$ cat config.mk
export PLATFORM = asap7
export DESIGN_NAME = axi_ddr_read_ctrl
export DESIGN_NICKNAME = d
export VERILOG_FILES = /design/src/rtl/axi_ddr_read_ctrl.sv
export SDC_FILE = /design/constraint.sdc
export NUM_CORES = 2
export LEC_CHECK = 0
export BUFFER_PORTS_ARGS = -buffer_cell BUFx4_ASAP7_75t_R
export CAP_MARGIN = 30
export CORE_MARGIN = 3
export CORE_UTILIZATION = 40
export CORNER = BC
export CTS_BUF_LIST = BUFx4_ASAP7_75t_R BUFx8_ASAP7_75t_R BUFx16f_ASAP7_75t_R
export CTS_CLUSTER_SIZE = 25
export DETAILED_ROUTE_END_ITERATION = 12
export HOLD_SLACK_MARGIN = 12.0
export PLACE_DENSITY = 0.67
export SYNTH_ARGS = -nofsm -noshare
export SYNTH_HDL_FRONTEND = slang
export SYNTH_HIERARCHICAL = 1
export SYNTH_MINIMUM_KEEP_SIZE = 0
export SYNTH_SLANG_ARGS = --single-unit
export TNS_END_PERCENT = 20
$ cat constraint.sdc
# times in ps, capacitances in fF
create_clock -name aclk -period 630 [get_ports aclk]
set_clock_uncertainty 20 [all_clocks]
set_input_delay 126 -clock aclk [delete_from_list [all_inputs] [get_ports aclk]]
set_output_delay 126 -clock aclk [all_outputs]
set_load 10 [all_outputs]
$ cat src/rtl/axi_ddr_read_ctrl.sv
// AXI4 read front end for the DDR4 controller: buffers AR requests, expands bursts into
// per-beat DDR read commands under a return-buffer credit limit, and returns data in order on R.

module axi_ddr_read_ctrl_fifo #(
   parameter int WIDTH = 8,
   parameter int DEPTH = 4
) (
   input  logic             aclk,
   input  logic             rst_n,
   input  logic             push,
   input  logic [WIDTH-1:0] din,
   input  logic             pop,
   output logic [WIDTH-1:0] dout,
   output logic             full,
   output logic             empty
);
   localparam int            AW       = $clog2(DEPTH);
   localparam logic [AW:0]   FULL_CNT = DEPTH[AW:0];

   logic [WIDTH-1:0] mem [DEPTH];
   logic [AW-1:0]    wr_ptr, rd_ptr;
   logic [AW:0]      count;
   logic             do_push, do_pop;

   assign full    = (count == FULL_CNT);
   assign empty   = (count == '0);
   assign do_pop  = pop && !empty;
   assign do_push = push && (!full || do_pop);
   assign dout    = mem[rd_ptr];

   // NOTE: storage is not reset; the reset pointers/count guarantee stale words are never presented as valid.
   always_ff @(posedge aclk)
      if (do_push) mem[wr_ptr] <= din;

   always_ff @(posedge aclk or negedge rst_n) begin
      if (!rst_n) begin
         wr_ptr <= '0;
         rd_ptr <= '0;
         count  <= '0;
      end else begin
         if (do_push) wr_ptr <= wr_ptr + AW'(1);
         if (do_pop)  rd_ptr <= rd_ptr + AW'(1);
         count <= count + {{AW{1'b0}}, do_push} - {{AW{1'b0}}, do_pop};
      end
   end
endmodule

module axi_ddr_read_ctrl #(
   parameter int DATAWIDTH = 128,
   parameter int IDWIDTH   = 3,
   parameter int ADDRSIZE  = 34,
   parameter int AR_DEPTH  = 4,
   parameter int RDQ_DEPTH = 8
) (
   input  logic                 aclk,
   input  logic                 rst_n,
   input  logic                 arvalid,
   input  logic [IDWIDTH-1:0]   arid,
   input  logic [ADDRSIZE-1:0]  araddr,
   input  logic [7:0]           arlen,
   input  logic [2:0]           arsize,
   input  logic [1:0]           arburst,
   output logic                 arready,
   output logic                 rvalid,
   input  logic                 rready,
   output logic [DATAWIDTH-1:0] rdata,
   output logic [IDWIDTH-1:0]   rid,
   output logic [1:0]           rresp,
   output logic                 rlast,
   output logic                 rd_cmd_valid,
   input  logic                 rd_cmd_ready,
   output logic [ADDRSIZE-1:0]  rd_cmd_addr,
   input  logic                 rd_data_valid,
   input  logic [DATAWIDTH-1:0] rd_data,
   input  logic                 rd_data_err,
   output logic                 busy
);
   localparam int                ARW      = IDWIDTH + ADDRSIZE + 8 + 3 + 2;
   localparam int                OW       = $clog2(RDQ_DEPTH) + 1;
   localparam logic [OW-1:0]     CREDITS  = RDQ_DEPTH[OW-1:0];
   localparam logic [2:0]        MAX_SIZE = 3'($clog2(DATAWIDTH/8));
   localparam logic [ADDRSIZE-1:0] ONE    = ADDRSIZE'(1);

   typedef enum logic {IDLE, BURST} state_t;
   typedef enum logic [1:0] {MODE_FIXED, MODE_INCR, MODE_WRAP} mode_t;

   state_t               state, next_state;
   mode_t                mode, q_mode;
   logic                 ar_en, ar_avail_q, ar_avail, ar_pop, ar_full, ar_empty;
   logic [ARW-1:0]       ar_dout;
   logic [IDWIDTH-1:0]   q_id, b_id, m_id;
   logic [ADDRSIZE-1:0]  q_addr, addr, next_addr, bytes, aligned, incr_addr, wrap_len;
   logic [7:0]           q_len, b_len, beat_cnt;
   logic [2:0]           q_size, b_size;
   logic [1:0]           q_burst;
   logic [OW-1:0]        outstanding;
   logic                 cmd_fire, r_fire, last_beat, m_last, meta_empty, meta_full;
   logic                 dq_empty, dq_full, d_err;
   logic [DATAWIDTH-1:0] d_data;
   logic                 unused_ok;

   assign arready = ar_en && !ar_full;
   // Availability is qualified by a registered copy so a fresh AR spends one extra cycle in the FIFO.
   assign ar_avail = ar_avail_q && !ar_empty;
   assign {q_id, q_addr, q_len, q_size, q_burst} = ar_dout;

   axi_ddr_read_ctrl_fifo #(.WIDTH(ARW), .DEPTH(AR_DEPTH)) u_ar_fifo (
      .aclk(aclk), .rst_n(rst_n), .push(arvalid && arready),
      .din({arid, araddr, arlen, arsize, arburst}), .pop(ar_pop),
      .dout(ar_dout), .full(ar_full), .empty(ar_empty));

   always_comb begin
      q_mode = MODE_INCR;
      if (q_burst == 2'b00)
         q_mode = MODE_FIXED;
      else if (q_burst == 2'b10 && (q_len == 8'd1 || q_len == 8'd3 || q_len == 8'd7 || q_len == 8'd15))
         q_mode = MODE_WRAP;
   end

   // NOTE: every always_comb output gets a default first so no path can infer a latch.
   always_comb begin
      next_state   = state;
      ar_pop       = 1'b0;
      rd_cmd_valid = 1'b0;
      case (state)
         IDLE: if (ar_avail) begin
            ar_pop     = 1'b1;
            next_state = BURST;
         end
         BURST: begin
            rd_cmd_valid = (outstanding < CREDITS);
            if ((outstanding < CREDITS) && rd_cmd_ready && last_beat) next_state = IDLE;
         end
         default: next_state = IDLE;
      endcase
   end

   assign cmd_fire  = rd_cmd_valid && rd_cmd_ready;
   assign last_beat = (beat_cnt == b_len);

   always_comb begin
      bytes     = ONE << b_size;
      aligned   = addr & ~(bytes - ONE);
      incr_addr = aligned + bytes;
      wrap_len  = (ADDRSIZE'(b_len) + ONE) << b_size;
      next_addr = incr_addr;
      case (mode)
         MODE_FIXED: next_addr = addr;
         MODE_WRAP:  if ((incr_addr & (wrap_len - ONE)) == '0) next_addr = incr_addr - wrap_len;
         default:    next_addr = incr_addr;
      endcase
   end

   always_ff @(posedge aclk or negedge rst_n) begin
      if (!rst_n) begin
         state       <= IDLE;
         ar_en       <= 1'b0;
         ar_avail_q  <= 1'b0;
         mode        <= MODE_INCR;
         b_id        <= '0;
         b_len       <= '0;
         b_size      <= '0;
         addr        <= '0;
         beat_cnt    <= '0;
         outstanding <= '0;
      end else begin
         state      <= next_state;
         ar_en      <= 1'b1;
         ar_avail_q <= !ar_empty;
         if (ar_pop) begin
            b_id     <= q_id;
            b_len    <= q_len;
            b_size   <= (q_size > MAX_SIZE) ? MAX_SIZE : q_size;
            mode     <= q_mode;
            addr     <= q_addr;
            beat_cnt <= '0;
         end else if (cmd_fire) begin
            addr     <= next_addr;
            beat_cnt <= beat_cnt + 8'd1;
         end
         case ({cmd_fire, r_fire})
            2'b10:   outstanding <= outstanding + OW'(1);
            2'b01:   outstanding <= outstanding - OW'(1);
            default: outstanding <= outstanding;
         endcase
      end
   end

   assign rd_cmd_addr = addr;

   axi_ddr_read_ctrl_fifo #(.WIDTH(IDWIDTH + 1), .DEPTH(RDQ_DEPTH)) u_meta_fifo (
      .aclk(aclk), .rst_n(rst_n), .push(cmd_fire), .din({b_id, last_beat}), .pop(r_fire),
      .dout({m_id, m_last}), .full(meta_full), .empty(meta_empty));

   // Return data with nothing outstanding is stray and dropped.
   axi_ddr_read_ctrl_fifo #(.WIDTH(DATAWIDTH + 1), .DEPTH(RDQ_DEPTH)) u_data_fifo (
      .aclk(aclk), .rst_n(rst_n), .push(rd_data_valid && (outstanding != '0)),
      .din({rd_data, rd_data_err}), .pop(r_fire),
      .dout({d_data, d_err}), .full(dq_full), .empty(dq_empty));

   assign rvalid    = !dq_empty;
   assign r_fire    = rvalid && rready;
   assign rdata     = rvalid ? d_data : '0;
   assign rid       = rvalid ? m_id : '0;
   assign rlast     = rvalid && m_last;
   assign rresp     = (rvalid && d_err) ? 2'b10 : 2'b00;
   assign busy      = (state == BURST) || !ar_empty || !meta_empty;
   assign unused_ok = &{1'b0, meta_full, dq_full};
endmodule
$ cat asap7_excerpts/config.mk
# From asap7/config.mk (excerpt)
# The design's config.mk overrides what is set with ?=.
export DONT_USE_CELLS          = *x1p*_ASAP7* *xp*_ASAP7*
export DONT_USE_CELLS          += SDF* ICG*
export IO_PLACER_H             ?= M4
export IO_PLACER_V             ?= M5
export MIN_ROUTING_LAYER       ?= M2
export MIN_CLK_ROUTING_LAYER   ?= M4
export MAX_ROUTING_LAYER       ?= M7
$ cat asap7_excerpts/tech.lef
# From asap7/lef/asap7_tech_1x_201209.lef (excerpt)
LAYER M1
  TYPE ROUTING ;
  DIRECTION VERTICAL ;
  PITCH 0.036 ;
  WIDTH 0.018 ;
END M1
LAYER M2
  TYPE ROUTING ;
  DIRECTION HORIZONTAL ;
  WIDTH 0.018 ;
  PITCH 0.045 0.036 ;
END M2
LAYER M3
  TYPE ROUTING ;
  DIRECTION VERTICAL ;
  PITCH 0.036 ;
  WIDTH 0.018 ;
END M3
LAYER M4
  TYPE ROUTING ;
  DIRECTION HORIZONTAL ;
  PITCH 0.048 ;
  WIDTH 0.024 ;
END M4
LAYER M5
  TYPE ROUTING ;
  DIRECTION VERTICAL ;
  PITCH 0.048 ;
  WIDTH 0.024 ;
END M5
LAYER M6
  TYPE ROUTING ;
  DIRECTION HORIZONTAL ;
  PITCH 0.064 ;
  WIDTH 0.032 ;
END M6
LAYER M7
  TYPE ROUTING ;
  DIRECTION VERTICAL ;
  PITCH 0.064 ;
  WIDTH 0.032 ;
  TYPE ROUTING ;
  DIRECTION VERTICAL ;
END M7
# From asap7/lef/asap7sc7p5t_28_R_1x_220121a.lef (excerpt)
SITE asap7sc7p5t
  CLASS CORE ;
  SIZE 0.054 BY 0.270 ;
END asap7sc7p5t
$ cat asap7_excerpts/setRC.tcl
# From asap7/setRC.tcl (excerpt)
# Resistance in kohm and capacitance in fF, per um of wire. Final timing uses extracted values instead.
set_layer_rc -layer M2 -resistance 4.62311E-02 -capacitance 1.84542E-01
set_layer_rc -layer M3 -resistance 3.63251E-02 -capacitance 1.53955E-01
set_layer_rc -layer M4 -resistance 2.03083E-02 -capacitance 1.89434E-01
set_layer_rc -layer M5 -resistance 1.93005E-02 -capacitance 1.71593E-01
set_layer_rc -layer M6 -resistance 1.18619E-02 -capacitance 1.76146E-01
set_layer_rc -layer M7 -resistance 1.25311E-02 -capacitance 1.47030E-01
set_wire_rc -signal -resistance 3.23151E-02 -capacitance 1.73323E-01
set_wire_rc -clock -resistance 5.13971E-02 -capacitance 1.44549E-01
$ cat asap7_excerpts/cells.lib
/* An excerpt, not the whole library; the values are those that the flow read. It holds, for a
   selection of cell families, the type with the most total area after synthesis. It also covers
   part of the worst setup path after layout. Delay tables are given for some arcs of that path. Of
   an arc's conditions, only those that set its delay on the path are kept. Further tables are
   examples, with their first few index points only. All files have the units and conditions of the
   first. Everything else is left out. */
/* asap7/lib/NLDM/asap7sc7p5t_AO_RVT_FF_nldm_211120.lib.gz */
library (asap7sc7p5t_AO_RVT_FF_nldm_211120) {
  delay_model : table_lookup;
  capacitive_load_unit (1,ff);
  leakage_power_unit : "1pW";
  time_unit : "1ps";
  voltage_unit : "1V";
  nom_temperature : 0;
  nom_voltage : 0.77;
  operating_conditions (PVT_0P77V_0C) {
    process : 1;
    temperature : 0;
    voltage : 0.77;
  }
  cell (AO21x1_ASAP7_75t_R) {
    area : 0.08748;
    leakage_power () {
      value : 82.0151;
    }
    pin (Y) {
      direction : output;
      function : "(A1 * A2) + (B)";
    }
    pin (A1) {
      direction : input;
      capacitance : 0.620008;
    }
    pin (A2) {
      direction : input;
      capacitance : 0.634173;
    }
    pin (B) {
      direction : input;
      capacitance : 0.634463;
    }
  }
}
/* asap7/lib/NLDM/asap7sc7p5t_OA_RVT_FF_nldm_211120.lib.gz */
library (asap7sc7p5t_OA_RVT_FF_nldm_211120) {
  lu_table_template (delay_template_7x7_x1) {
    variable_1 : input_net_transition;
    variable_2 : total_output_net_capacitance;
  }
  cell (OA211x2_ASAP7_75t_R) {
    area : 0.11664;
    leakage_power () {
      value : 109.87;
    }
    pin (Y) {
      direction : output;
      function : "(A1 * B * C) + (A2 * B * C)";
    }
    pin (A1) {
      direction : input;
      capacitance : 0.541166;
    }
    pin (A2) {
      direction : input;
      capacitance : 0.570419;
    }
    pin (B) {
      direction : input;
      capacitance : 0.437017;
    }
    pin (C) {
      direction : input;
      capacitance : 0.447261;
    }
  }
  cell (OA21x2_ASAP7_75t_R) {
    area : 0.10206;
    pin (Y) {
      direction : output;
      function : "(A1 * B) + (A2 * B)";
      timing () {
        related_pin : "B";
        timing_sense : positive_unate;
        timing_type : combinational;
        when : "(A1 * A2)";
        cell_fall (delay_template_7x7_x1) {
          index_1 ("5, 10, 20, 40, 80, 160, 320");
          index_2 ("1.44, 2.88, 5.76, 11.52, 23.04, 46.08, 92.16");
          values ( \
            "12.4677, 14.5516, 18.2006, 25.0519, 38.4863, 65.2578, 118.72", \
            "14.1352, 16.1933, 19.8461, 26.6951, 40.1495, 66.942, 120.383", \
            "17.1927, 19.2881, 22.9558, 29.818, 43.2566, 70.0209, 123.483", \
            "21.7549, 23.9414, 27.7033, 34.6294, 48.0322, 74.7743, 128.237", \
            "28.1035, 30.4625, 34.3515, 41.3422, 54.7656, 81.5446, 135.04", \
            "36.816, 39.4501, 43.5654, 50.6303, 64.0401, 90.7739, 144.264", \
            "49.3379, 52.345, 56.8778, 64.3144, 77.808, 104.664, 157.966" \
          );
        }
      }
    }
    pin (A1) {
      direction : input;
      capacitance : 0.618357;
    }
    pin (A2) {
      direction : input;
      capacitance : 0.64849;
    }
    pin (B) {
      direction : input;
      capacitance : 0.636321;
    }
  }
}
/* asap7/lib/NLDM/asap7sc7p5t_SIMPLE_RVT_FF_nldm_211120.lib.gz */
library (asap7sc7p5t_SIMPLE_RVT_FF_nldm_250407) {
  lu_table_template (delay_template_7x7) {
    variable_1 : input_net_transition;
    variable_2 : total_output_net_capacitance;
  }
  cell (OR3x1_ASAP7_75t_R) {
    area : 0.08748;
    pin (Y) {
      direction : output;
      function : "(A) + (B) + (C)";
      timing () {
        related_pin : "B";
        timing_sense : positive_unate;
        timing_type : combinational;
        cell_fall (delay_template_7x7) {
          index_1 ("5, 10, 20, 40, 80, 160, 320");
          index_2 ("0.72, 1.44, 2.88, 5.76, 11.52, 23.04, 46.08");
          values ( \
            "19.2169, 21.7814, 26.0397, 33.4254, 47.1044, 73.8192, 127.044", \
            "20.2748, 22.8326, 27.0857, 34.4821, 48.1633, 74.8882, 128.115", \
            "22.4748, 25.0305, 29.2927, 36.6892, 50.3726, 77.0935, 130.352", \
            "25.9875, 28.6273, 33.0291, 40.5594, 54.3197, 81.0686, 134.302", \
            "31.447, 34.216, 38.7115, 46.3394, 60.2711, 87.1582, 140.417", \
            "40.3625, 43.3191, 47.9924, 55.8124, 69.782, 96.7108, 150.181", \
            "54.7927, 58.0733, 63.2417, 71.4313, 85.6963, 112.686, 165.906" \
          );
        }
      }
    }
    pin (A) {
      direction : input;
      capacitance : 0.653695;
    }
    pin (B) {
      direction : input;
      capacitance : 0.613187;
    }
    pin (C) {
      direction : input;
      capacitance : 0.646268;
    }
  }
}
/* asap7/lib/NLDM/asap7sc7p5t_SEQ_RVT_FF_nldm_220123.lib */
library (asap7sc7p5t_SEQ_RVT_FF_nldm_220123) {
  power_lut_template (passive_power_template_7x1) {
    variable_1 : input_transition_time;
  }
  cell (DFFHQNx1_ASAP7_75t_R) {
    area : 0.2916;
    leakage_power () {
      value : 150.698;
    }
    pin (QN) {
      direction : output;
      function : "IQN";
    }
    pin (CLK) {
      direction : input;
      capacitance : 0.52201;
      internal_power () {
        when : "(!D * !QN)";
        fall_power (passive_power_template_7x1) {
          index_1 ("5, 10");
          values ( \
            "0.729938, 0.724046" \
          );
        }
      }
    }
    pin (D) {
      direction : input;
      capacitance : 0.62135;
    }
    ff (IQN,IQNN) {
      clocked_on : "CLK";
      next_state : "!D";
    }
  }
}
* After elaboration in Yosys (flattened, before gate mapping) *
Memories as Yosys holds them, arrays and structs flattened.
Cells that the tools add are included.

operators by class
  $add $sub $neg = 20
  multiply operators = 0
  div/mod/pow operators = 0
  $lt $le $gt $ge = 2
  equality and inequality tests = 13
  shift operators = 2
  muxes and demuxes = 24
  bitwise logic cells = 4
  reduce and logical (&&, ||, !) cells = 41

operators by type and width
  operator                                                              number
  128-bit two-way mux                                                   1
  34-bit two-way mux                                                    3
  34-bit bitwise AND                                                    2
  34-bit case mux with 2 select lines                                   1
  34-bit by 1-bit subtractor with 34-bit output, second input constant  2
  34-bit adder                                                          1
  34-bit zero test                                                      1
  34-bit NOT                                                            1
  1-bit by 3-bit left shift with 34-bit output, first input constant    1
  9-bit by 3-bit left shift with 34-bit output                          1
  34-bit subtractor                                                     1
  1-bit logical AND                                                     17
  8-bit two-way mux                                                     2
  3-bit by 1-bit adder with 3-bit output, second input constant         4
  1-bit two-way mux                                                     10
  8-bit by 1-bit adder with 9-bit output, second input constant         1
  4-bit by 1-bit adder with 4-bit output                                2
  8-bit by 1-bit adder with 8-bit output, second input constant         1
  4-bit == test, second input constant                                  2
  8-bit by 1-bit == test with 1-bit output, second input constant       1
  8-bit by 2-bit == test with 1-bit output, second input constant       1
  8-bit by 3-bit == test with 1-bit output, second input constant       1
  8-bit by 4-bit == test with 1-bit output, second input constant       1
  8-bit == test                                                         1
  other kinds (25)                                                      47

word-level totals
  register bits after elaboration = 92
  bits in latches = 0
  memory bits (writable) = 1264
  ROM bits = 0
  bits of input ports = 185
  output and inout port bits = 172
  word-level logic and storage cells = 128
  memories kept = 3

memory list
  name             depth  width  read ports  clocked after Yosys merged registers in  write ports  RTL line  text
  u_data_fifo.mem  8      129    1           0                                        1            20        logic [WIDTH-1:0] mem [DEPTH];
  u_ar_fifo.mem    4      50     1           0                                        1            20
  u_meta_fifo.mem  8      4      1           0                                        1            20

* Logic depth before layout (Yosys ltp) *
  depth after elaboration = 11
  depth in mapped cells = 19
  depth with buffers taken out = 17

* Hierarchy *
The synthesis kept the hierarchy.

by module, submodules not included
  module                                instances  cells an instance  area an instance (µm²)  sequential area each (µm²)
  axi_ddr_read_ctrl_fifo (u_data_fifo)  1          5914               721.156                 304.722
  axi_ddr_read_ctrl_fifo (u_ar_fifo)    1          1082               137.067                 60.974
  axi_ddr_read_ctrl                     1          1047               126.117                 24.640
  axi_ddr_read_ctrl_fifo (u_meta_fifo)  1          246                33.417                  13.122

* Worst setup path after synthesis *
No wires, ideal clock.

  path kind = reg2reg
  start point = reg b_size[1]
  end point = reg addr[32], in the netlist rd_cmd_addr[32]
  setup time = 14.8 ps
  arrival = 427.2 ps
  required time = 595.2 ps
  path slack = 167.9 ps
  stages on the path, launching flop included = 19
  path buffers = 2
  clock period less this slack = 462.1 ps
  path through = DFFASRHQNx1 > BUFx2 > BUFx2 > AND2x2 > OR4x1 > AOI21x1 > AO222x2 > AND2x2 > FAx1 > INVx1 > MAJx2 > MAJx2 > AOI221x1 > OR4x1 > OA211x2 > OA21x2 > AND5x1 > XOR2x2 > AO222x2

between the ends
  cells in the longest elaborated chain, start to end = 11
  elaborated cells on any way between the ends = 14
  those cells by class = add/sub (4); shift (2); mux (4); bitwise (3); reduce/logical (1)

RTL lines
  item                                                                                   RTL line  text
  start, declared                                                                        94        logic [2:0] q_size, b_size;
  start signal, assigned                                                                 173       b_size <= (q_size > MAX_SIZE) ? MAX_SIZE : q_size;
  branches (longest 8 deep; another with 34-bit by 1-bit subtractor with 34-bit output)  -
  34-bit case mux with 2 select lines (*)                                                147       case (mode)
  34-bit two-way mux (*)                                                                 177       end else if (cmd_fire) begin
  34-bit two-way mux (*)                                                                 170       if (ar_pop) begin
  end signal, assigned                                                                   175       addr <= q_addr;
  end signal, assigned                                                                   178       addr <= next_addr;
  end, declared                                                                          92        logic [ADDRSIZE-1:0] q_addr, addr, next_addr, bytes, aligned, incr_addr, wrap_len;

Every way passes the cells marked *. The select of a mux whose other input is x is not followed.
A chain may end at the register's enable or synchronous reset.

* Worst setup path in the final report *
  start point = reg u_data_fifo.rd_ptr[1]
  end point = out rdata[63]

between the ends
  cells in the longest elaborated chain, start to end = 2

RTL lines
  item                    RTL line  text
  start, declared         21        logic [AW-1:0] wr_ptr, rd_ptr;
  start signal, assigned  42        if (do_pop) rd_ptr <= rd_ptr + AW'(1);
  memory 8 x 129 bit      -
  named net d_data[63]    99        logic [DATAWIDTH-1:0] d_data;
  128-bit two-way mux     203       assign rdata = rvalid ? d_data : '0;
  end, declared           66        output logic [DATAWIDTH-1:0] rdata,

The timed path passes the listed nets, and every way through them passes these cells.

* Cells and area after synthesis, for the excerpt's cell types *
cells by type
  library cell      number  area of all instances (µm²)
  DFFHQNx1          1264    368.582
  AO21x1            1443    126.234
  OA211x2           482     56.220
  OA21x2            437     44.600
  OR3x1             310     27.119
  other types (59)  4353    395.001
  total             8289    1017.757

* Worst setup path after layout, arc by arc *
Extracted parasitics: loads include the wires, and delays are computed at the effective capacitance, not at the whole load.

launch
  path kind = reg2out
  clock arrival at the launching flip-flop = 76.5 ps

arcs
  library cell  pins     transitions  wire delay to the input (ps)  slew at the input (ps)  fanout  output load (fF)  cell delay (ps)  arrival at the output (ps)
  DFFASRHQNx1   CLK->QN  rise->fall   0.0                           13.2                    8       13.46             77.4             153.9
  BUFx24        A->Y     fall->fall   4.5                           82.1                    18      18.25             38.9             197.3
  BUFx24        A->Y     fall->fall   4.9                           21.1                    160     146.16            30.9             233.1
  OA211x2       C->Y     fall->fall   70.1                          220.4                   1       0.66              76.5             379.7
  OR3x1         B->Y     fall->fall   0.0                           15.1                    1       0.83              21.8             401.5
  OA21x2        B->Y     fall->fall   0.1                           11.2                    1       0.62              13.3             414.9
  AND2x2        B->Y     fall->fall   0.0                           8.0                     1       0.89              14.0             429.0
  BUFx4         A->Y     fall->fall   0.1                           12.0                    1       10.27             26.2             455.3

end of the path
  arrival = 456.9 ps
  required time = 484.0 ps
  path slack = 27.1 ps

==> impl_metrics.csv <==
group,metric,value,unit
placement,port_buffers,355,
clock_network,cts_setup_buffers,0,
final_layout,area_growth,4.93,%
power,clkPwrFrac,11.5,%
timing,hold_viol,0,
power,comb_power_share,56.0,%
routing,drcViolationCount,0,
worst_setup_path,timing.rr.end,"rd_cmd_addr[0]$_DFFE_PN0P_",
power,switchingPower,9010,uW
timing,post-route-min-period,603,ps
worst_setup_path,reg2reg_slack,83,ps
placement,place_inst,8697,
routing,wl,27000,um
clock_network,htree_num_levels,3,
timing,timing.final.ws_setup,27.1,ps
floorplan,dieWidth,56.4,um
status,status,"finished clean",
final_layout,fin_cells,8839,
power,vdd_drop_max,6.02,mV
worst_setup_path,r2r-start,"b_len[2]$_DFFE_PN0P_",
worst_setup_path,worstPathRequired,484,ps
timing,tightest_slew,254,ps
placement,place_congestion,0.585,
hold_path,hold_path.startpoint,"u_meta_fifo/mem[2][0]$_DFFE_PP_",
worst_setup_path,cp-startpoint,"u_data_fifo/rd_ptr[1]$_DFFE_PN0P_",
final_layout,nets,8415,
routing,post_drt_via_cell_ratio,8.32,
yosys,syn_area_per_cell,0.123,um^2
floorplan,num_io_pins,357,
timing,whs,16.8,ps
power,power.internal,13800,uW
floorplan,dieArea,0.00319,mm^2
timing,slew_headroom,20.5,%
hold_path,hp-class,"flip-flop to flip-flop",
timing,drv_slew,0,
power,p_per_area,21300,mW/mm^2
worst_setup_path,critPathKind,"flip-flop to primary output",
worst_setup_path,worstRegToRegCells,13,
worst_setup_path,worstPathArrival,457,ps
grt,grt_use_total,9.63,%
grt,grt_overflow,0,
timing,fmax,1660,MHz
final_layout,nFillCells,12100,
worst_setup_path,cp_max_fo,160,
final_layout,design_area,0.00107,mm^2
timing,setup_violations,0,
grt,grt_pass1_vias,64200,
power,sw_frac_of_total,39.6,%
worst_setup_path,crit_end,"rdata[63]",
timing,final.period_utilization,95.7,%
clock_network,cts.clk_slew.worst_paths,14,ps
placement,dp_hpwl,16400,um
clock_network,numCtsBuffers,75,
final_layout,drive_gt1_share,24.2,%
yosys,synth_cells,8287,
yosys,synthesis.area,0.00102,mm^2
worst_setup_path,setup.worst_path.start_class,"flip-flop",
power,p_seq_share,32.5,%
floorplan,core_area,0.00252,mm^2
clock_network,cts_tree,"done",
clock_network,clkSinkCount,1356,
routing,postRouteAntennaNets,0,
timing,fin_tns_setup,0,ps
floorplan,die_h,56.4,um
placement,post-place-ws,98.0,ps
routing,wl_m3,13000,um
routing,routedWlPerCell,3.05,um
routing,wl_m4,2880,um
clock_network,clock_path_buffers,3,
floorplan,rows,185,
timing,rsz0062_at_grt,"false",
final_layout,multiInputGateArea,511,um^2
grt,grt_start_max_net_pins,193,
clock_network,clock_latency,80,ps
clock_network,cts_root_buffer,"BUFx16f",
routing,first_pass_iters,4,
grt,grt_first_pass_wirelength,39000,um
final_layout,antennaDiodeCount,0,
worst_setup_path,endpoint_kind,"primary output",
routing,vias,73600,
final_layout,regArea,403,um^2
routing,drt-initial-drc-count,1696,
power,p_leak,0.642,uW
run,cap_violations,0,
yosys,ys_warn_count,35,
routing,wl_m2,10300,um
floorplan,initial_core_util,40.4,%
placement,place_area,0.00103,mm^2
==> routing by layer <==
layer / GRT usage (%) / share of wire (%) / vias up
M4: 2.65 / 11 / 430
M3: 19.6 / 48 / 4543
M2: 22.6 / 38 / 41000
M5: 1.81 / 2.8 / 13
M6: 0 / 0.044 / 2
M7: 0 / 0.0074 / -
M1: - / - / 27600
==> critical path, cell delays in order (launching register included) <==
cell         delay (ps)
DFFASRHQNx1          77
BUFx24               39
BUFx24               31
OA211x2              77
OR3x1                22
OA21x2               13
AND2x2               14
BUFx4                26
==> worst min-delay path by stage <==
stage | end | slack (ps) | cells past startpoint
4_1_cts | u_meta_fifo/mem[2][0]$_DFFE_PP_ | 17 | 1
3_5_place_dp | u_meta_fifo/mem[2][0]$_DFFE_PP_ | 17 | 1
2_1_floorplan | u_meta_fifo/mem[5][0]$_DFFE_PP_ | 16 | 1
6_report | u_meta_fifo/mem[2][0]$_DFFE_PP_ | 17 | 1
5_1_grt | u_meta_fifo/mem[2][0]$_DFFE_PP_ | 19 | 1
3_3_place_gp | u_meta_fifo/mem[2][0]$_DFFE_PP_ | 17 | 1
==> state kept, by name, summed over array words and instances, names as in the netlist, 4 cells and up <==
name and count:
u_data_fifo/count 4, u_meta_fifo/count 4, u_data_fifo/mem 1032, outstanding 4, rd_cmd_addr 34, b_len 8, beat_cnt 8, u_ar_fifo/mem 200
u_meta_fifo/mem 32
==> repair_timing <==
action	4_1_cts	5_1_grt
hold buffers	0	0
resized for setup	0	0
setup endpoints to repair	0	21
==> stage by stage <==
| step | utilization, % | power (uW) |
|---|---|---|
| after floorplan | - | 18200 |
| after global placement | 40.9 | 20100 |
| after detailed placement | 41.0 | 20200 |
| after CTS | 42.3 | 22800 |
| after global routing | 42.4 | 23500 |
| final | 42.4 | 22800 |
==> cell type report <==
class / count / share of cell area (%)
Inverter: 1005 / 4.13
Timing Repair Buffer: 484 / 5.05
Multi-Input combinational cell: 5207 / 47.9
Tap cell: 557 / 1.52
Clock inverter: 30 / 0.477
Tie cell: 94 / 0.385
Clock buffer: 106 / 2.77
Sequential cell: 1356 / 37.8
==> cell usage in the layout (no fill, tap or decap), types with 34 or more instances in the layout <==
cell,count
AO21x1,1443
DFFHQNx1,1264
INVx1,999
NAND2x1,639
AND3x1,576
OA211x2,482
AOI21x1,463
OA21x2,437
BUFx4,366
OR3x1,310
NOR2x1,246
AND2x2,201
XNOR2x2,93
TIEHIx1,93
DFFASRHQNx1,92
BUFx16f,88
BUFx3,63
BUFx6f,54
OR2x2,34
==> power by group through the flow <==
stage	sequential (uW)	clock [uW]	combinational, uW
final	7410	2620	12800
after global routing	7490	2730	13200
after CTS	7410	2640	12700
after detailed placement	7520	0	12700
after global placement	7500	0	12600
after floorplan	7320	0	10900
Power figures use the tool's default switching activity.
